<file path="config.mk">
export PLATFORM = asap7
export DESIGN_NAME = mem_stage
export DESIGN_NICKNAME = d
export VERILOG_FILES = /design/src/rtl/cpu_pkg.sv /design/src/rtl/mem_watchdog.sv /design/src/rtl/mem_stage.sv
export SDC_FILE = /design/constraint.sdc
export NUM_CORES = 1
export LEC_CHECK = 0
export BUFFER_PORTS_ARGS = -buffer_cell BUFx4_ASAP7_75t_R
export CAP_MARGIN = 20
export CORE_UTILIZATION = 50
export CORNER = TC
export DETAILED_ROUTE_END_ITERATION = 10
export PLACE_DENSITY = 0.82
export SLEW_MARGIN = 20
export SYNTH_ARGS = -nofsm -noshare
export SYNTH_HDL_FRONTEND = slang
export SYNTH_HIERARCHICAL = 1
export SYNTH_MINIMUM_KEEP_SIZE = 0
export SYNTH_SLANG_ARGS = --single-unit
export TNS_END_PERCENT = 50
</file>
<file path="constraint.sdc">
# times in ps, capacitances in fF
create_clock -name clk -period 261 [get_ports clk]
set_input_delay 52.2 -clock clk [delete_from_list [all_inputs] [get_ports clk]]
set_output_delay 52.2 -clock clk [all_outputs]
set_load 0.5 [all_outputs]
</file>
<file path="src/rtl/cpu_pkg.sv">
// Shared CPU definitions: opcodes, record widths and field positions, memory-stage states.
package cpu_pkg;

  localparam int EX_W  = 74;
  localparam int MEM_W = 38;

  // Execute-result record fields
  localparam int EX_VALID   = 73;
  localparam int EX_OP_HI   = 72;
  localparam int EX_OP_LO   = 69;
  localparam int EX_DEST_HI = 68;
  localparam int EX_DEST_LO = 64;
  localparam int EX_ANS_HI  = 63;
  localparam int EX_ANS_LO  = 32;
  localparam int EX_VAL_HI  = 31;
  localparam int EX_VAL_LO  = 0;

  // Write-back record fields
  localparam int MEM_VALID   = 37;
  localparam int MEM_DEST_HI = 36;
  localparam int MEM_DEST_LO = 32;
  localparam int MEM_DATA_HI = 31;
  localparam int MEM_DATA_LO = 0;

  localparam logic [3:0] OP_ADD = 4'b0001;
  localparam logic [3:0] OP_SUB = 4'b0010;
  localparam logic [3:0] OP_AND = 4'b0011;
  localparam logic [3:0] OP_OR  = 4'b0100;
  localparam logic [3:0] OP_XOR = 4'b0101;
  localparam logic [3:0] OP_SHR = 4'b0110;
  localparam logic [3:0] OP_SHL = 4'b0111;
  localparam logic [3:0] OP_LW  = 4'b1000;
  localparam logic [3:0] OP_SW  = 4'b1001;

  typedef enum logic [1:0] {
    ST_IDLE    = 2'd0,
    ST_WAIT_RD = 2'd1,
    ST_WAIT_WR = 2'd2
  } mem_state_e;

  function automatic logic is_alu_op(input logic [3:0] op);
    logic r;
    case (op)
      OP_ADD, OP_SUB, OP_AND, OP_OR, OP_XOR, OP_SHR, OP_SHL: r = 1'b1;
      default: r = 1'b0;
    endcase
    return r;
  endfunction

  function automatic logic [MEM_W-1:0] wb_record(input logic [4:0] dest, input logic [31:0] data);
    logic [MEM_W-1:0] rec;
    rec = '0;
    rec[MEM_VALID] = 1'b1;
    rec[MEM_DEST_HI:MEM_DEST_LO] = dest;
    rec[MEM_DATA_HI:MEM_DATA_LO] = data;
    return rec;
  endfunction

endpackage

</file>
<file path="src/rtl/mem_watchdog.sv">
// Wait-cycle counter and sticky bus error for the memory stage (used with MEM_TIMEOUT_EN).
module mem_watchdog #(
  parameter int TIMEOUT_CYCLES = 255,
  parameter int CNT_W = 8
) (
  input  logic clk,
  input  logic reset,
  input  logic i_start,
  input  logic i_waiting,
  input  logic i_ack,
  output logic o_timeout,
  output logic o_bus_err
);

  logic [CNT_W-1:0] r_cnt;
  logic             r_bus_err;

  // Fires during the last allowed wait cycle so the abort lands on that edge.
  assign o_timeout = i_waiting && !i_ack && (r_cnt == CNT_W'(TIMEOUT_CYCLES - 1));
  assign o_bus_err = r_bus_err;

  always_ff @(posedge clk) begin
    if (reset) begin
      r_cnt     <= '0;
      r_bus_err <= 1'b0;
    end else begin
      if (i_start) begin
        r_cnt <= '0;
      end else if (i_waiting && !i_ack) begin
        r_cnt <= r_cnt + CNT_W'(1);
      end else begin
        r_cnt <= r_cnt;
      end
      if (o_timeout) begin
        r_bus_err <= 1'b1;
      end else begin
        r_bus_err <= r_bus_err;
      end
    end
  end

endmodule

</file>
<file path="src/rtl/mem_stage.sv">
// Memory pipeline stage: ALU pass-through and load/store over a req/ack handshake.
// Optional access timeout enabled by defining MEM_TIMEOUT_EN.
module mem_stage
  import cpu_pkg::*;
#(
  parameter int TIMEOUT_CYCLES = 255,
  parameter int CNT_W = 8
) (
  input  logic              clk,
  input  logic              reset,
  input  logic [EX_W-1:0]   ex_result,
  output logic [MEM_W-1:0]  mem_result,
  output logic [4:0]        mem_dest,
  output logic              delay,
  output logic              mem_req,
  output logic              mem_we,
  output logic [31:0]       mem_addr,
  output logic [31:0]       mem_wdata,
  input  logic              mem_ack,
  input  logic [31:0]       mem_rdata,
  output logic              bus_err
);

  logic        w_valid;
  logic [3:0]  w_op;
  logic [4:0]  w_dest;
  logic [31:0] w_answer;
  logic [31:0] w_value;

  mem_state_e       r_state, w_state_nxt;
  logic [MEM_W-1:0] r_result, w_result_nxt;
  logic             r_req, w_req_nxt;
  logic             r_we, w_we_nxt;
  logic [31:0]      r_addr, w_addr_nxt;
  logic [31:0]      r_wdata, w_wdata_nxt;
  logic [4:0]       r_dest, w_dest_nxt;
  logic             w_timeout;

  assign w_valid  = ex_result[EX_VALID];
  assign w_op     = ex_result[EX_OP_HI:EX_OP_LO];
  assign w_dest   = ex_result[EX_DEST_HI:EX_DEST_LO];
  assign w_answer = ex_result[EX_ANS_HI:EX_ANS_LO];
  assign w_value  = ex_result[EX_VAL_HI:EX_VAL_LO];

  assign mem_result = r_result;
  assign mem_req    = r_req;
  assign mem_we     = r_we;
  assign mem_addr   = r_addr;
  assign mem_wdata  = r_wdata;

`ifdef MEM_TIMEOUT_EN
  logic w_wait_start;
  logic w_waiting;

  assign w_wait_start = (r_state == ST_IDLE) && (w_state_nxt != ST_IDLE);
  assign w_waiting    = (r_state != ST_IDLE);

  mem_watchdog #(
    .TIMEOUT_CYCLES(TIMEOUT_CYCLES),
    .CNT_W(CNT_W)
  ) u_watchdog (
    .clk(clk),
    .reset(reset),
    .i_start(w_wait_start),
    .i_waiting(w_waiting),
    .i_ack(mem_ack),
    .o_timeout(w_timeout),
    .o_bus_err(bus_err)
  );
`else
  logic w_unused_cfg;
  assign w_unused_cfg = ^{TIMEOUT_CYCLES, CNT_W};
  assign w_timeout = 1'b0;
  assign bus_err   = 1'b0;
`endif

  // A timeout completes the access like an ack, so upstream advances and nothing is reissued.
  always_comb begin
    w_state_nxt  = r_state;
    w_result_nxt = '0;
    w_req_nxt    = r_req;
    w_we_nxt     = r_we;
    w_addr_nxt   = r_addr;
    w_wdata_nxt  = r_wdata;
    w_dest_nxt   = r_dest;
    delay        = 1'b0;
    mem_dest     = 5'd0;
    case (r_state)
      ST_IDLE: begin
        mem_dest = (w_valid && (w_op != OP_SW)) ? w_dest : 5'd0;
        if (w_valid && is_alu_op(w_op)) begin
          w_result_nxt = wb_record(w_dest, w_answer);
        end else if (w_valid && (w_op == OP_LW)) begin
          delay       = 1'b1;
          w_req_nxt   = 1'b1;
          w_we_nxt    = 1'b0;
          w_addr_nxt  = w_answer;
          w_dest_nxt  = w_dest;
          w_state_nxt = ST_WAIT_RD;
        end else if (w_valid && (w_op == OP_SW)) begin
          delay       = 1'b1;
          w_req_nxt   = 1'b1;
          w_we_nxt    = 1'b1;
          w_addr_nxt  = w_answer;
          w_wdata_nxt = w_value;
          w_dest_nxt  = 5'd0;
          w_state_nxt = ST_WAIT_WR;
        end else begin
          w_result_nxt = '0;
        end
      end
      ST_WAIT_RD: begin
        mem_dest = r_dest;
        if (mem_ack) begin
          w_result_nxt = wb_record(r_dest, mem_rdata);
          w_req_nxt    = 1'b0;
          w_state_nxt  = ST_IDLE;
        end else if (w_timeout) begin
          w_result_nxt = wb_record(r_dest, 32'h0000_0000);
          w_req_nxt    = 1'b0;
          w_state_nxt  = ST_IDLE;
        end else begin
          delay = 1'b1;
        end
      end
      ST_WAIT_WR: begin
        mem_dest = 5'd0;
        if (mem_ack || w_timeout) begin
          w_req_nxt   = 1'b0;
          w_state_nxt = ST_IDLE;
        end else begin
          delay = 1'b1;
        end
      end
      default: begin
        w_req_nxt   = 1'b0;
        w_state_nxt = ST_IDLE;
      end
    endcase
  end

  // Stage registers; reset drops mem_req, which the memory treats as an abort.
  always_ff @(posedge clk) begin
    if (reset) begin
      r_state  <= ST_IDLE;
      r_result <= '0;
      r_req    <= 1'b0;
      r_we     <= 1'b0;
      r_addr   <= 32'h0000_0000;
      r_wdata  <= 32'h0000_0000;
      r_dest   <= 5'd0;
    end else begin
      r_state  <= w_state_nxt;
      r_result <= w_result_nxt;
      r_req    <= w_req_nxt;
      r_we     <= w_we_nxt;
      r_addr   <= w_addr_nxt;
      r_wdata  <= w_wdata_nxt;
      r_dest   <= w_dest_nxt;
    end
  end

endmodule

</file>
<file path="asap7_excerpts/config.mk">
# Excerpt of asap7/config.mk
# A value set with ?= is a default, which the design's own settings replace.
export DONT_USE_CELLS          = *x1p*_ASAP7* *xp*_ASAP7*
export DONT_USE_CELLS          += SDF* ICG*
export MIN_ROUTING_LAYER       ?= M2
export MIN_CLK_ROUTING_LAYER   ?= M4
export MAX_ROUTING_LAYER       ?= M7
</file>
<file path="asap7_excerpts/tech.lef">
# Excerpt of asap7/lef/asap7_tech_1x_201209.lef
LAYER M1
  TYPE ROUTING ;
  DIRECTION VERTICAL ;
  PITCH 0.036 ;
  WIDTH 0.018 ;
END M1
LAYER M2
  TYPE ROUTING ;
  DIRECTION HORIZONTAL ;
  WIDTH 0.018 ;
  PITCH 0.045 0.036 ;
END M2
LAYER M3
  TYPE ROUTING ;
  DIRECTION VERTICAL ;
  PITCH 0.036 ;
  WIDTH 0.018 ;
END M3
LAYER M4
  TYPE ROUTING ;
  DIRECTION HORIZONTAL ;
  PITCH 0.048 ;
  WIDTH 0.024 ;
END M4
LAYER M5
  TYPE ROUTING ;
  DIRECTION VERTICAL ;
  PITCH 0.048 ;
  WIDTH 0.024 ;
END M5
LAYER M6
  TYPE ROUTING ;
  DIRECTION HORIZONTAL ;
  PITCH 0.064 ;
  WIDTH 0.032 ;
END M6
LAYER M7
  TYPE ROUTING ;
  DIRECTION VERTICAL ;
  PITCH 0.064 ;
  WIDTH 0.032 ;
  TYPE ROUTING ;
  DIRECTION VERTICAL ;
END M7
# Excerpt of asap7/lef/asap7sc7p5t_28_R_1x_220121a.lef
SITE asap7sc7p5t
  CLASS CORE ;
  SIZE 0.054 BY 0.270 ;
END asap7sc7p5t
</file>
<file path="asap7_excerpts/setRC.tcl">
# Excerpt of asap7/setRC.tcl
# Resistance in kohm and capacitance in fF, per um of wire. Final timing uses extracted values instead.
set_layer_rc -layer M2 -resistance 4.62311E-02 -capacitance 1.84542E-01
set_layer_rc -layer M3 -resistance 3.63251E-02 -capacitance 1.53955E-01
set_layer_rc -layer M4 -resistance 2.03083E-02 -capacitance 1.89434E-01
set_layer_rc -layer M5 -resistance 1.93005E-02 -capacitance 1.71593E-01
set_layer_rc -layer M6 -resistance 1.18619E-02 -capacitance 1.76146E-01
set_layer_rc -layer M7 -resistance 1.25311E-02 -capacitance 1.47030E-01
set_wire_rc -signal -resistance 3.23151E-02 -capacitance 1.73323E-01
set_wire_rc -clock -resistance 5.13971E-02 -capacitance 1.44549E-01
</file>
<file path="asap7_excerpts/cells.lib">
/* Excerpt of the cell library that the flow read, with its values unchanged. Cells: for some kinds
   of gate, the type with the most total area after synthesis (run 1). Some cells of the worst setup
   path after synthesis (run 1) are included. Delay tables are given for some arcs of that path.
   Units and nominal conditions, the same in each file, are given once. Everything else is left out.
   */
/* asap7/lib/NLDM/asap7sc7p5t_AO_RVT_TT_nldm_211120.lib.gz */
library (asap7sc7p5t_AO_RVT_TT_nldm_211120) {
  delay_model : table_lookup;
  capacitive_load_unit (1,ff);
  leakage_power_unit : "1pW";
  time_unit : "1ps";
  voltage_unit : "1V";
  nom_temperature : 25;
  nom_voltage : 0.7;
  operating_conditions (PVT_0P7V_25C) {
    process : 1;
    temperature : 25;
    voltage : 0.7;
  }
  cell (AO32x2_ASAP7_75t_R) {
    area : 0.13122;
    leakage_power () {
      value : 169.431;
    }
    pin (Y) {
      direction : output;
      function : "(A1 * A2 * A3) + (B1 * B2)";
      max_capacitance : 92.16;
    }
    pin (A1) {
      direction : input;
      capacitance : 0.508399;
      rise_capacitance : 0.503929;
      fall_capacitance : 0.508399;
    }
    pin (A2) {
      direction : input;
      capacitance : 0.416656;
      rise_capacitance : 0.416656;
      fall_capacitance : 0.413414;
    }
    pin (A3) {
      direction : input;
      capacitance : 0.463995;
      rise_capacitance : 0.463995;
      fall_capacitance : 0.460589;
    }
    pin (B1) {
      direction : input;
      capacitance : 0.444464;
      rise_capacitance : 0.444464;
      fall_capacitance : 0.444424;
    }
    pin (B2) {
      direction : input;
      capacitance : 0.401344;
      rise_capacitance : 0.401344;
      fall_capacitance : 0.396223;
    }
  }
}
/* asap7/lib/NLDM/asap7sc7p5t_INVBUF_RVT_TT_nldm_220122.lib.gz */
library (asap7sc7p5t_INVBUF_RVT_TT_nldm_211120) {
  lu_table_template (delay_template_7x7_x1) {
    variable_1 : input_net_transition;
    variable_2 : total_output_net_capacitance;
  }
  cell (BUFx3_ASAP7_75t_R) {
    area : 0.08748;
    pin (Y) {
      direction : output;
      function : "A";
      max_capacitance : 92.16;
      timing () {
        related_pin : "A";
        timing_sense : positive_unate;
        timing_type : combinational;
        cell_rise (delay_template_7x7_x1) {
          index_1 ("5, 10, 20, 40, 80, 160, 320");
          index_2 ("1.44, 2.88, 5.76, 11.52, 23.04, 46.08, 92.16");
          values ( \
            "15.3359, 17.743, 21.9643, 29.8402, 45.2127, 75.7325, 136.685", \
            "17.108, 19.5031, 23.7218, 31.6066, 46.9681, 77.5072, 138.462", \
            "20.3993, 22.7706, 26.961, 34.7612, 50.1283, 80.6707, 141.619", \
            "25.6271, 28.069, 32.3295, 40.228, 55.5787, 85.9752, 146.954", \
            "32.6833, 35.2581, 39.5581, 47.4627, 62.842, 93.3083, 154.336", \
            "41.9449, 44.8229, 49.3642, 57.2867, 72.6131, 103.187, 164.469", \
            "53.6869, 56.99, 62.0785, 70.2437, 85.4655, 115.86, 176.886" \
          );
        }
      }
    }
    pin (A) {
      direction : input;
      capacitance : 0.62959;
      rise_capacitance : 0.62959;
      fall_capacitance : 0.629566;
    }
  }
  cell (INVx1_ASAP7_75t_R) {
    area : 0.04374;
    leakage_power () {
      value : 51.1588;
    }
    pin (Y) {
      direction : output;
      function : "!A";
      max_capacitance : 46.08;
    }
    pin (A) {
      direction : input;
      capacitance : 0.619928;
      rise_capacitance : 0.619928;
      fall_capacitance : 0.619647;
    }
  }
}
/* asap7/lib/NLDM/asap7sc7p5t_OA_RVT_TT_nldm_211120.lib.gz */
library (asap7sc7p5t_OA_RVT_TT_nldm_211120) {
  cell (OA211x2_ASAP7_75t_R) {
    area : 0.11664;
    leakage_power () {
      value : 158.446;
    }
    pin (Y) {
      direction : output;
      function : "(A1 * B * C) + (A2 * B * C)";
      max_capacitance : 92.16;
    }
    pin (A1) {
      direction : input;
      capacitance : 0.488092;
      rise_capacitance : 0.483123;
      fall_capacitance : 0.488092;
    }
    pin (A2) {
      direction : input;
      capacitance : 0.516908;
      rise_capacitance : 0.516651;
      fall_capacitance : 0.516908;
    }
    pin (B) {
      direction : input;
      capacitance : 0.393812;
      rise_capacitance : 0.393812;
      fall_capacitance : 0.387549;
    }
    pin (C) {
      direction : input;
      capacitance : 0.404454;
      rise_capacitance : 0.404454;
      fall_capacitance : 0.395856;
    }
  }
}
/* asap7/lib/NLDM/asap7sc7p5t_SEQ_RVT_TT_nldm_220123.lib */
library (asap7sc7p5t_SEQ_RVT_TT_nldm_220123) {
  lu_table_template (delay_template_7x7) {
    variable_1 : input_net_transition;
    variable_2 : total_output_net_capacitance;
  }
  cell (DFFHQNx1_ASAP7_75t_R) {
    area : 0.2916;
    leakage_power () {
      value : 229.737;
    }
    pin (QN) {
      direction : output;
      function : "IQN";
      max_capacitance : 46.08;
      timing () {
        related_pin : "CLK";
        timing_sense : non_unate;
        timing_type : rising_edge;
        cell_rise (delay_template_7x7) {
          index_1 ("5, 10, 20, 40, 80, 160, 320");
          index_2 ("0.72, 1.44, 2.88, 5.76, 11.52, 23.04, 46.08");
          values ( \
            "46.8856, 51.7585, 59.6949, 73.0025, 96.6372, 142.289, 233.065", \
            "48.6113, 53.4897, 61.4278, 74.7336, 98.3684, 144.016, 234.801", \
            "51.8696, 56.7494, 64.6866, 77.9935, 101.628, 147.28, 238.056", \
            "57.2704, 62.1524, 70.0953, 83.3979, 107.046, 152.682, 243.462", \
            "64.7174, 69.5804, 77.5282, 90.8352, 114.478, 160.117, 250.894", \
            "74.8327, 79.7006, 87.6505, 100.964, 124.6, 170.263, 261.046", \
            "88.0252, 92.9301, 100.866, 114.184, 137.832, 183.475, 274.383" \
          );
        }
      }
    }
    pin (CLK) {
      direction : input;
      capacitance : 0.474736;
      rise_capacitance : 0.474467;
      fall_capacitance : 0.474736;
    }
    pin (D) {
      direction : input;
      capacitance : 0.558822;
      rise_capacitance : 0.558822;
      fall_capacitance : 0.555706;
    }
    ff (IQN,IQNN) {
      clocked_on : "CLK";
      next_state : "!D";
    }
  }
}
/* asap7/lib/NLDM/asap7sc7p5t_SIMPLE_RVT_TT_nldm_211120.lib.gz */
library (asap7sc7p5t_SIMPLE_RVT_TT_nldm_211120) {
  lu_table_template (delay_template_7x7_x1) {
    variable_1 : input_net_transition;
    variable_2 : total_output_net_capacitance;
  }
  cell (AND3x1_ASAP7_75t_R) {
    area : 0.08748;
    pin (Y) {
      direction : output;
      function : "(A * B * C)";
      max_capacitance : 46.08;
      timing () {
        related_pin : "B";
        timing_sense : positive_unate;
        timing_type : combinational;
        cell_rise (delay_template_7x7_x1) {
          index_1 ("5, 10, 20, 40, 80, 160, 320");
          index_2 ("0.72, 1.44, 2.88, 5.76, 11.52, 23.04, 46.08");
          values ( \
            "22.9573, 26.7061, 33.1734, 44.982, 67.8443, 113.285, 204.001", \
            "24.1001, 27.8392, 34.2918, 46.1185, 68.9829, 114.424, 205.138", \
            "26.3619, 30.0796, 36.5231, 48.3377, 71.2109, 116.645, 207.375", \
            "30.2558, 34.1009, 40.6426, 52.5282, 75.4107, 120.863, 211.598", \
            "36.0929, 39.9638, 46.6283, 58.6928, 81.8073, 127.282, 218.033", \
            "44.0733, 48.1499, 54.9234, 67.0659, 90.2441, 136.11, 226.82", \
            "55.2132, 59.7234, 66.812, 79.244, 102.313, 148.075, 239.221" \
          );
        }
      }
    }
    pin (A) {
      direction : input;
      capacitance : 0.589755;
      rise_capacitance : 0.589102;
      fall_capacitance : 0.589755;
    }
    pin (B) {
      direction : input;
      capacitance : 0.553015;
      rise_capacitance : 0.553015;
      fall_capacitance : 0.541101;
    }
    pin (C) {
      direction : input;
      capacitance : 0.55229;
      rise_capacitance : 0.55229;
      fall_capacitance : 0.539277;
    }
  }
}
</file>
# Word-level counts from Yosys, hierarchy flattened
# Index checks and enable logic that the tools add are counted.
# word_totals
reg_bits,111
memories,0
out_inout_bits,111
latch_bits,0
ramBits,0
inputBits,109
elab_cells,62
rom_bits,0
# op_classes
div_mod_pow,0
n_reduce_logical,11
n_addsub,0
n_shift,0
magnitude_cmp,0
n_bitwise,2
eq_ne,15
mul,0
muxes,27
# ops
operator,n
38-bit two-way mux,2
38-bit case mux with 2 select lines,1
32-bit two-way mux,2
4-bit by 3-bit equality test with 1-bit output (second input constant),4
5-bit two-way mux,3
1-bit two-way mux,11
5-bit case mux with 2 select lines,1
4-bit by 2-bit equality test with 1-bit output (second input constant),2
4-bit equality test (second input constant),2
2-bit two-way mux,4
7-bit OR reduction,1
3-bit AND reduction,2
4-bit by 1-bit equality test with 1-bit output (second input constant),1
1-bit logical AND,4
4-bit != test (second input constant),1
1-bit case mux with 2 select lines,2
2-bit case mux with 2 select lines,1
4-bit AND reduction,1
3-bit != test (second input constant),1
2-bit by 1-bit equality test with 1-bit output (second input constant),1
2-bit equality test (second input constant),1
2-bit logical NOT,1
2-bit by 1-bit != test with 1-bit output (second input constant),1
2-bit != test (second input constant),1
3 further kinds,4

# Depth between registers and ports, before layout
# Gate-level depths: netlist (run 1).
# logic_depth
word_depth,7
depth_mapped,5
mapped_depth_nobuf,3

# Worst setup path after synthesis (run 1)
# OpenSTA, ideal clock, no wires.
# synth_path
kind,reg2out
startpoint,reg r_state[1]
endpoint,out delay
path_slack_ps,6.5
path_stages_with_launch,6
required_ps,208.8
n_path_buf,2
t_arrival_ps,202.3
cell_sequence,DFFHQNx1 AND3x1 BUFx6f AND3x1 BUFx3 AO21x1
# synth_via
elab_chain_cells,3
word_cells_on_any_way,5
classes_between,eq/ne (2); mux (1); reduce/logical (2)
# synth_lines
element,line_no,rtl
start: declaration,mem_stage.sv:30,"mem_state_e r_state, w_state_nxt;"
start signal: assignment,mem_stage.sv:153,r_state <= w_state_nxt;
2-bit equality test or 2-bit by 1-bit equality test with 1-bit output (tied branches),mem_stage.sv:88,case (r_state)
2-bit OR reduction (no line),--,
1-bit case mux with 2 select lines *,mem_stage.sv:88,
end: declaration,mem_stage.sv:14,"output logic delay,"
# Every way passes the cells marked *; elsewhere a longest branch is shown, timed or not.

# Worst setup path in the final report (run 1)
# layout_path
startpoint,reg r_state[0]
endpoint,out mem_dest[0]
# layout_via
elab_chain_cells,2
word_cells_on_any_way,3
classes_between,eq/ne (1); mux (1); reduce/logical (1)
# layout_lines
element,line_no,rtl
2-bit by 1-bit equality test with 1-bit output or 2-bit logical NOT (tied branches),mem_stage.sv:88,
5-bit case mux with 2 select lines *,mem_stage.sv:88,
end: declaration,mem_stage.sv:13,"output logic [4:0] mem_dest,"
# Marked as above.

# Cells and area after synthesis (run 1), for the excerpt's cell types
# synth_cell_usage
cell_type,n,area_um2
DFFHQNx1,111,32.368
INVx1,114,4.986
OA211x2,37,4.316
AO32x2,30,3.937
AND3x1,6,0.525
BUFx3,6,0.525
types not in the excerpt (20),225,21.753
all cells,529,68.409

# Slew, load and delay along the worst setup path after synthesis (run 1)
# OpenSTA, ideal clock, no wires.
# synth_path_start
kind,reg2out
launch_clk_at_ps,0.0
# synth_path_arcs
cell_type,pins,edge_in_out,in_slew_ps,fanout,load_cap_fF,cell_delay_ps,out_arrival_ps
DFFHQNx1,CLK->QN,rise->rise,0.0,5,3.89,62.6,62.6
AND3x1,B->Y,rise->rise,45.5,1,1.20,33.6,96.3
BUFx6f,A->Y,rise->rise,17.6,10,5.69,21.3,117.6
AND3x1,C->Y,rise->rise,12.8,6,3.25,36.5,154.0
BUFx3,A->Y,rise->rise,34.4,10,5.56,30.5,184.6
AO21x1,B->Y,rise->rise,20.9,1,0.50,17.7,202.3
# synth_capture
t_arrival_ps,202.3
required_ps,208.8
path_slack_ps,6.5

==> reports/results.txt, run 1 <==
First DRT Iteration DRCs - 155
# DRC - 0
Tmin final - 304 ps
Hold WC Path Type - input port to flip-flop
Syn Area/Cell - 0.129 sq um
final core occ - 69.5%
CP Max Fanout - 5
area delta synth->final - 37.6%
worst path cell trace - AND2x2 > OA211x2 > OA21x2 > BUFx6f
Peak supply drop - 5.34 mV
CP delay by family, top - flip-flops
worst setup path startpoint - r_state[0]
Max clock buf depth - 2
Lkg Pwr - 100 nW
Crit path largest cell delay - 70 ps
register area share after synthesis - 47.3%
Period Utilization, post-route - 116%
HPWL after DPL - 1290 microns
clock-pin slew on the worst setup and hold paths - 32 ps
total number of yosys warnings - 32
Std-Cell Rows - 43
DR pass1 iterations - 4
vias in the first global route - 5627
CTS H-tree lvls - 3
Port-buffer cells - 218
Top FF cell, synth - DFFHQNx1
initial core utilization - 50.5%
io pins - 220
Fillers - 663
final RePlAce weighted congestion - 0.553
grt M4 use - 7.55%
Remaining Overflow, GRT - 0
vias per std cell - 7.18
critical path type - flip-flop to primary output
cts hold-fix bufs - 0
failing checks - negative setup slack
Worst Path Arrival - 252 ps
reg2reg start - r_state[0]
CP endpoint kind - primary output
Seq pwr share - 50.6%
WL/cell - 2.15 microns
Combinational Power Share - 14.0%
Post-Route WL - 1750 microns
final setup margin - -42.8 ps
final setup vio count - 6
first-pass GRT wire length - 2760 microns
sw power - 0.239 mW
Net Count, Synth - 638
Worst Skew - 4.29 ps
Crit path required time - 209 ps
Fmax - 3290 MHz
CTS tree - built
crit path max-delay cell type - DFFHQNx1
Setup crit start kind - flip-flop
overall power - 1.03 mW
sw frac - 23.2%
largest net degree at the start of global routing - 114
M3 Usage GRT - 20.1%
Core Area - 135 sq um
Pins Over Slew Limit - 0
worst slew pin tran - 139 ps
Yosys cell types - 26
Die ar. - 188 sq um
GRT busiest layer - M2
Buf+Inv Stages, Crit Path - 1
share of layout cells above drive strength 1 - 46.8%
Clk pwr share - 35.4%
Slew HR - 56.5%
DIE HEIGHT - 13.7 microns
P_int - 0.792 mW
CTS buffer count - 9
ys async rst share - 0%
clock latency on the worst-skew pair - 68 ps
Detail Route Antenna Nets - 0
setup TNS - -250 ps
status - complete, but fails checks
Root Driver - BUFx4
Via Count - 5848
hold path startpoint - ex_result[38]
M2 usage - 23.4%
final hold vios - 0
TritonCTS sink count - 111
Power Dens Cells - 11000 mW/mm^2
Cell Area, Synth - 68.4 sq um
total global-route track usage - 11.3%
worst hold slack - 7.53 ps
Antenna diodes - 0
RSZ-0062 raised after global routing - yes
Post-Syn Instances - 529
Die Width - 13.7 microns
Max Cap Viol - 0
Nets - 833
#FFs+latches synth - 111
DP Worst Slack - 2.15 ps
-- registers in the layout (all words and copies together), names as in the netlist --
register and cells:
mem_result 38, mem_addr 32, mem_wdata 32, r_dest 5, r_state 2, mem_req 1
mem_we 1
-- metrics by stage --
stage	cells	instance area, sq um
2_1_floorplan	529	68.4
3_3_place_gp	798	91.0
3_5_place_dp	798	91.0
4_1_cts	815	94.1
5_1_grt	815	94.1
6_report	815	94.1
-- cell families (layout without fill, tap and decap cells) --
family,after synthesis,in the layout,synth area share [%]
buffers and inverters,166,366,13.4
other,1,1,0.0639
XOR/XNOR,1,1,0.234
flip-flops,111,111,47.3
AND/OR/NAND/NOR,127,127,18.7
AO/OA/AOI/OAI,123,123,20.3
-- metal layers --
metal | up-vias | routed length (microns)
M7 | - | 0
M6 | 0 | 0
M5 | 0 | 90
M4 | 116 | 291
M3 | 562 | 778
M2 | 2933 | 592
M1 | 2237 | -
-- power by group through the flow --
stage                     Clock (mW)  Sequential, mW  Combinational, mW
after floorplan                    0           0.544             0.0667
after global placement             0           0.544              0.140
after detailed placement           0           0.544              0.142
after CTS                      0.366           0.522              0.144
after global routing           0.380           0.522              0.150
final                          0.365           0.522              0.144
-- worst paths after layout --
path                   end  slack, ps  cells past startpoint
max            mem_dest[0]        -43                      4
min          mem_result[6]          8                      2
max reg2reg  mem_wdata[24]          4                      5
min reg2reg         mem_we         61                      1
-- cells in the final DEF (no fill, tap or decap) --
cell	synthesis	routed
BUFx10	0	1
AOI21x1	1	1
OA31x2	1	1
NOR2x1	39	39
INVx1	114	113
AND5x2	1	1
INVx2	0	1
BUFx24	0	3
AND3x2	0	1
AOI211x1	1	1
AND4x1	1	1
OR4x1	31	31
DFFHQNx1	111	111
BUFx4f	0	2
AO32x1	13	13
AND3x1	6	4
BUFx6f	4	12
BUFx3	6	9
OR2x2	1	1
TIELOx1	1	1
XOR2x2	1	1
INVx3	0	1
BUFx4	0	222
OA211x2	37	37
AO21x1	34	34
AND3x4	0	1
OA21x2	6	6
OR3x1	4	4
INVx5	0	2
AND5x1	33	33
NAND3x1	1	1
NAND2x1	1	1
AO32x2	30	30
AND2x2	9	9
-- cell type report --
type | count | area [sq um] | area share, %
Multi-Input combinational cell | 251 | 27.0 | 28.7
Tap cell | 86 | 2.51 | 2.66
Sequential cell | 111 | 32.4 | 34.4
Inverter | 114 | 5.00 | 5.31
Clock inverter | 3 | 0.277 | 0.294
Clock buffer | 13 | 2.35 | 2.49
Tie cell | 1 | 0.0437 | 0.0465
Timing Repair Buffer | 236 | 24.6 | 26.1
-- cell usage after synthesis, types with 4 or more instances --
cell      number  area [sq um]
OA211x2       37          4.32
BUFx3          6         0.525
DFFHQNx1     111          32.4
AND5x1        33          3.85
INVx1        114          4.99
OR4x1         31          3.16
AO21x1        34          2.97
OR3x1          4         0.350
AO32x2        30          3.94
BUFx6f         4         0.583
OA21x2         6         0.612
NOR2x1        39          3.41
AO32x1        13          1.52
AND3x1         6         0.525
BUFx2         42          3.06
AND2x2         9         0.787
-- what timing repair did --
item / 4_1_cts / 5_1_grt
gates cloned: 0 / 0
endpoints found under the setup margin: 6 / 7
pin swaps: 12 / 10
resized for setup: 14 / 2
endpoints found under the hold margin: 0 / 0
setup buffers: 1 / 0
Note: power is estimated with default switching activity, not from simulation.
==> inputs of run 2 (changes only) <==
- CORE_UTILIZATION: 50 -> 40
- PLACE_DENSITY: 0.82 -> 0.68
- clock period: 261 -> 310 ps (I/O delays scaled with it)
==> reports/results.txt, run 2 (synthesized netlist as in run 1, its figures left out) <==
Lkg Pwr - 98.6 nW
worst slew pin tran - 152 ps
Core Area - 169 sq um
TritonCTS sink count - 111
HPWL after DPL - 1310 microns
commonest cells after routing, fill and taps aside - BUFx4, INVx1, DFFHQNx1
Std-Cell Rows - 48
vias per std cell - 7.04
clock latency on the worst-skew pair - 67 ps
Nets - 831
sw power - 0.195 mW
Post-Route WL - 1820 microns
Crit path required time - 248 ps
Port-buffer cells - 218
Max clock buf depth - 2
Max Cap Viol - 0
final hold vios - 0
cts hold-fix bufs - 0
DIE HEIGHT - 15.1 microns
Hold WC Path Type - input port to flip-flop
WL/cell - 2.22 microns
status - complete, no violations
Clk pwr share - 32.1%
clock-pin slew on the worst setup and hold paths - 31 ps
overall power - 0.826 mW
final setup vio count - 0
final RePlAce weighted congestion - 0.578
Tmin final - 309 ps
Register Area - 32.4 sq um
Combinational Power Share - 14.7%
Die Width - 15.1 microns
share of layout cells above drive strength 1 - 46.5%
RSZ-0062 raised after global routing - yes
Seq pwr share - 53.2%
CP endpoint kind - primary output
Worst Path Arrival - 247 ps
Fillers - 857
DR pass1 iterations - 4
# DRC - 0
CTS buffer count - 9
critical path type - flip-flop to primary output
area delta synth->final - 36.7%
Peak supply drop - 3.15 mV
sw frac - 23.6%
Root Driver - BUFx4
area of the multi-input gates - 27.0 sq um
fin area - 93.5 sq um
largest net degree at the start of global routing - 114
io pins - 220
Remaining Overflow, GRT - 0
P_int - 0.631 mW
CP Max Fanout - 5
Fmax - 3230 MHz
Period Utilization, post-route - 99.8%
Setup crit start kind - flip-flop
Antenna diodes - 0
first-pass GRT wire length - 2790 microns
vias in the first global route - 5588
Worst Skew - 3.95 ps
Power Dens Cells - 8830 mW/mm^2
placed inst area - 91.0 sq um
CTS tree - built
Via Count - 5791
total global-route track usage - 9.56%
max reg flops - 38
most common cell after layout, fill and taps aside - BUFx4
Die ar. - 227 sq um
CTS H-tree lvls - 3
Pins Over Slew Limit - 0
initial core utilization - 40.6%
Slew HR - 52.6%
Detail Route Antenna Nets - 0
First DRT Iteration DRCs - 191
-- run 2: cell types whose count changed in the layout (fill, tap and decap cells not counted) --
cell and delta:
BUFx6f -4, BUFx10 +2, BUFx24 -2, INVx5 -2
AND3x1 +1, AND3x2 -1, BUFx2 +1, BUFx3 +1
BUFx4f +1, INVx6 +1
-- run 2: metal layers --
| layer | global-route usage [%] | vias to the layer above | routed length (microns) |
|---|---|---|---|
| M7 | 0 | - | 0 |
| M6 | 0 | 0 | 0 |
| M5 | 3.48 | 2 | 84 |
| M4 | 5.59 | 106 | 272 |
| M3 | 16.5 | 487 | 766 |
| M2 | 21.7 | 2963 | 699 |
| M1 | - | 2233 | - |
-- run 2: final cells by class --
cell class | instances | share of cell area [%]
inverters | 114 | 5.35
multi-input cells | 251 | 28.8
clock buffers | 14 | 2.09
repair buffers | 234 | 25.9
flip-flops and latches | 111 | 34.6
clock inverters | 2 | 0.203
well taps | 96 | 2.99
tie cells | 1 | 0.0468
-- run 2: per-stage QoR --
step / hold slack (ps) / util (%) / cells / setup TNS (ps) / setup WS [ps]
floorplan: 57.0 / - / 529 / 0 / 45.7
global placement: 61.2 / 54.0 / 807 / 0 / 30.5
detailed placement: 61.8 / 54.0 / 807 / 0 / 29.4
CTS: 16.5 / 55.3 / 823 / -7.13 / -2.02
global route: 12.4 / 55.5 / 823 / -48.7 / -8.74
finish: 19.1 / 55.5 / 823 / 0 / 0.610
-- run 2: repair_timing --
item                                    in CTS  in global routing
endpoints found under the setup margin       1                  6
gates resized for setup                      3                 11
setup buffers                                0                  0
pin swaps                                    3                 10
-- run 2: worst paths after layout --
kind	cells past startpoint	from	slack (ps)	end
max	4	r_state[0]	0.6	mem_dest[2]
min	2	ex_result[32]	19	mem_result[0]
max reg2reg	5	r_state[0]	62	mem_result[11]
min reg2reg	1	mem_we	61	mem_we
-- run 2: worst max-delay path, cell delays in order, from the launching register on --
cell and delay, ps:
DFFHQNx1 67, AND2x2 33, OA211x2 38, OA21x2 26
BUFx6f 16
-- run 2: power groups by stage --
stage                     Combinational, mW  Sequential, mW  Clock, mW
after detailed placement              0.120           0.458          0
final                                 0.121           0.439      0.265
after global placement                0.119           0.458          0
after global routing                  0.126           0.440      0.280
after floorplan                      0.0562           0.458          0
after CTS                             0.120           0.439      0.268
==> inputs of run 3 (changes only) <==
- BUFFER_PORTS_ARGS: -buffer_cell BUFx4_ASAP7_75t_R -> unset
- DONT_BUFFER_PORTS: unset -> 1
- PLACE_DENSITY: 0.68 -> unset
==> reports/results.txt, run 3 (synthesized netlist as in run 1, its figures left out) <==
status - complete, no violations
Crit path required time - 368 ps
CP endpoint kind - flip-flop
Hold WC Path Type - input port to flip-flop
First DRT Iteration DRCs - 187
CTS H-tree lvls - 3
fin area - 75.7 sq um
# DRC - 0
CTS buffer count - 9
Period Utilization, post-route - 98.6%
Worst Path Arrival - 363 ps
Lkg Pwr - 67.9 nW
RSZ-0062 raised after global routing - no
clock-pin slew on the worst setup and hold paths - 33 ps
length of routed wiring on M2 - 588 microns
HPWL after DPL - 1160 microns
M3 wire length - 785 microns
Detail Route Antenna Nets - 0
Reg2Reg Depth - 8
area of the multi-input gates - 27.0 sq um
Std-Cell Rows - 48
Die Width - 15.1 microns
io pins - 220
vias in the first global route - 5020
final setup vio count - 0
clock latency on the worst-skew pair - 67 ps
critical path type - flip-flop to flip-flop
Remaining Overflow, GRT - 0
Post-Route WL - 1770 microns
Core Area - 169 sq um
crit path max-delay cell type - DFFHQNx1
largest net degree at the start of global routing - 82
vias per std cell - 7.89
area delta synth->final - 10.6%
Register Area - 32.4 sq um
setup TNS - 0 ps
Peak supply drop - 2.98 mV
most common cell after layout, fill and taps aside - INVx1
share of layout cells above drive strength 1 - 33.2%
Root Driver - BUFx4
CTS tree - built
Crit path largest cell delay - 63 ps
hold path startpoint - reset
Fmax - 3270 MHz
max reg flops - 38
reg2reg start - r_state[0]
Die ar. - 227 sq um
Port-buffer cells - 0
M4 wire length - 261 microns
Antenna diodes - 0
final hold vios - 0
worst path cell trace - BUFx6f > BUFx3 > BUFx3 > INVx1 > AND3x2 > BUFx6f > AO32x2 > BUFx2
hold path cells - 2
Reg-to-Reg End - mem_result[26]
Max Cap Viol - 0
CP Max Fanout - 33
placed inst area - 68.3 sq um
worst slew pin tran - 160 ps
Pins Over Slew Limit - 0
commonest cells after routing, fill and taps aside - INVx1, DFFHQNx1, BUFx2
initial core utilization - 40.6%
DR pass1 iterations - 4
TritonCTS sink count - 111
Via Count - 5326
Slew HR - 50.1%
total global-route track usage - 9.21%
WL/cell - 2.63 microns
Max clock buf depth - 2
first-pass GRT wire length - 2640 microns
DIE HEIGHT - 15.1 microns
Nets - 683
Worst Skew - 4.80 ps
R2R setup slack - 4 ps
Fillers - 836
hold endpoint - mem_wdata[16]
final RePlAce weighted congestion - 0.552
Tmin final - 306 ps
Power Dens Cells - 9640 mW/mm^2
Setup crit start kind - flip-flop
-- run 3: how the worst max path moves through the flow --
| stage | to | cells after the start | slack (ps) | start |
|---|---|---|---|---|
| after detailed placement | mem_result[12] | 3 | 38 | ex_result[73] |
| after floorplan | delay | 5 | 46 | r_state[1] |
| final | mem_result[26] | 8 | 4 | r_state[0] |
| after global placement | mem_result[12] | 3 | 45 | ex_result[73] |
| after global routing | mem_dest[3] | 5 | 2 | r_state[0] |
| after CTS | delay | 3 | 6 | r_state[0] |
-- run 3: cell type report --
cell class	instances	share of cell area (%)
inverters	114	6.61
flip-flops and latches	111	42.8
clock buffers	11	1.52
clock inverters	5	0.655
well taps	96	3.70
tie cells	1	0.0578
repair buffers	86	8.96
multi-input cells	251	35.7
-- run 3: repair_timing --
action / CTS / global route
setup buffers: 3 / 0
hold buffers: 71 / 0
endpoints found under the hold margin: 43 / 0
resized for setup: 4 / 3
setup endpoints to repair: 6 / 13
-- run 3: worst max-delay path, delay by kind of cell, from the launching register on --
kind	cells	cell delay (ps)
and+or+nand+nor	1	40
AOI/OAI and AO/OA	1	37
buffers and inverters	6	133
DFF	1	63
-- run 3: metal layers --
| layer | GRT usage [%] | share of wire, % | vias to the layer above |
|---|---|---|---|
| M1 | - | - | 1937 |
| M5 | 4.40 | 7.8 | 0 |
| M7 | 0 | 0 | - |
| M4 | 5.45 | 15 | 144 |
| M3 | 17.4 | 44 | 530 |
| M6 | 0 | 0 | 0 |
| M2 | 18.1 | 33 | 2715 |
-- run 3: power by group --
part | internal, mW | switching, mW | total, mW | leakage (nW)
clock | 0.0745 | 0.147 | 0.222 | 1.96
sequential | 0.435 | 0.00399 | 0.439 | 24.5
combinational | 0.0309 | 0.0380 | 0.0689 | 41.5
-- run 3: per-stage QoR --
stage          setup WS [ps]  power, mW  cells  hold slack [ps]  utilization (%)
2_1_floorplan           45.7      0.514    529             57.0                -
3_3_place_gp            44.8      0.512    585             60.0             40.5
3_5_place_dp            38.4      0.513    585             59.6             40.5
4_1_cts                 5.83      0.732    675            0.344             44.8
5_1_grt                 2.49      0.748    675            0.266             44.9
6_report                4.32      0.730    675             2.06             44.9
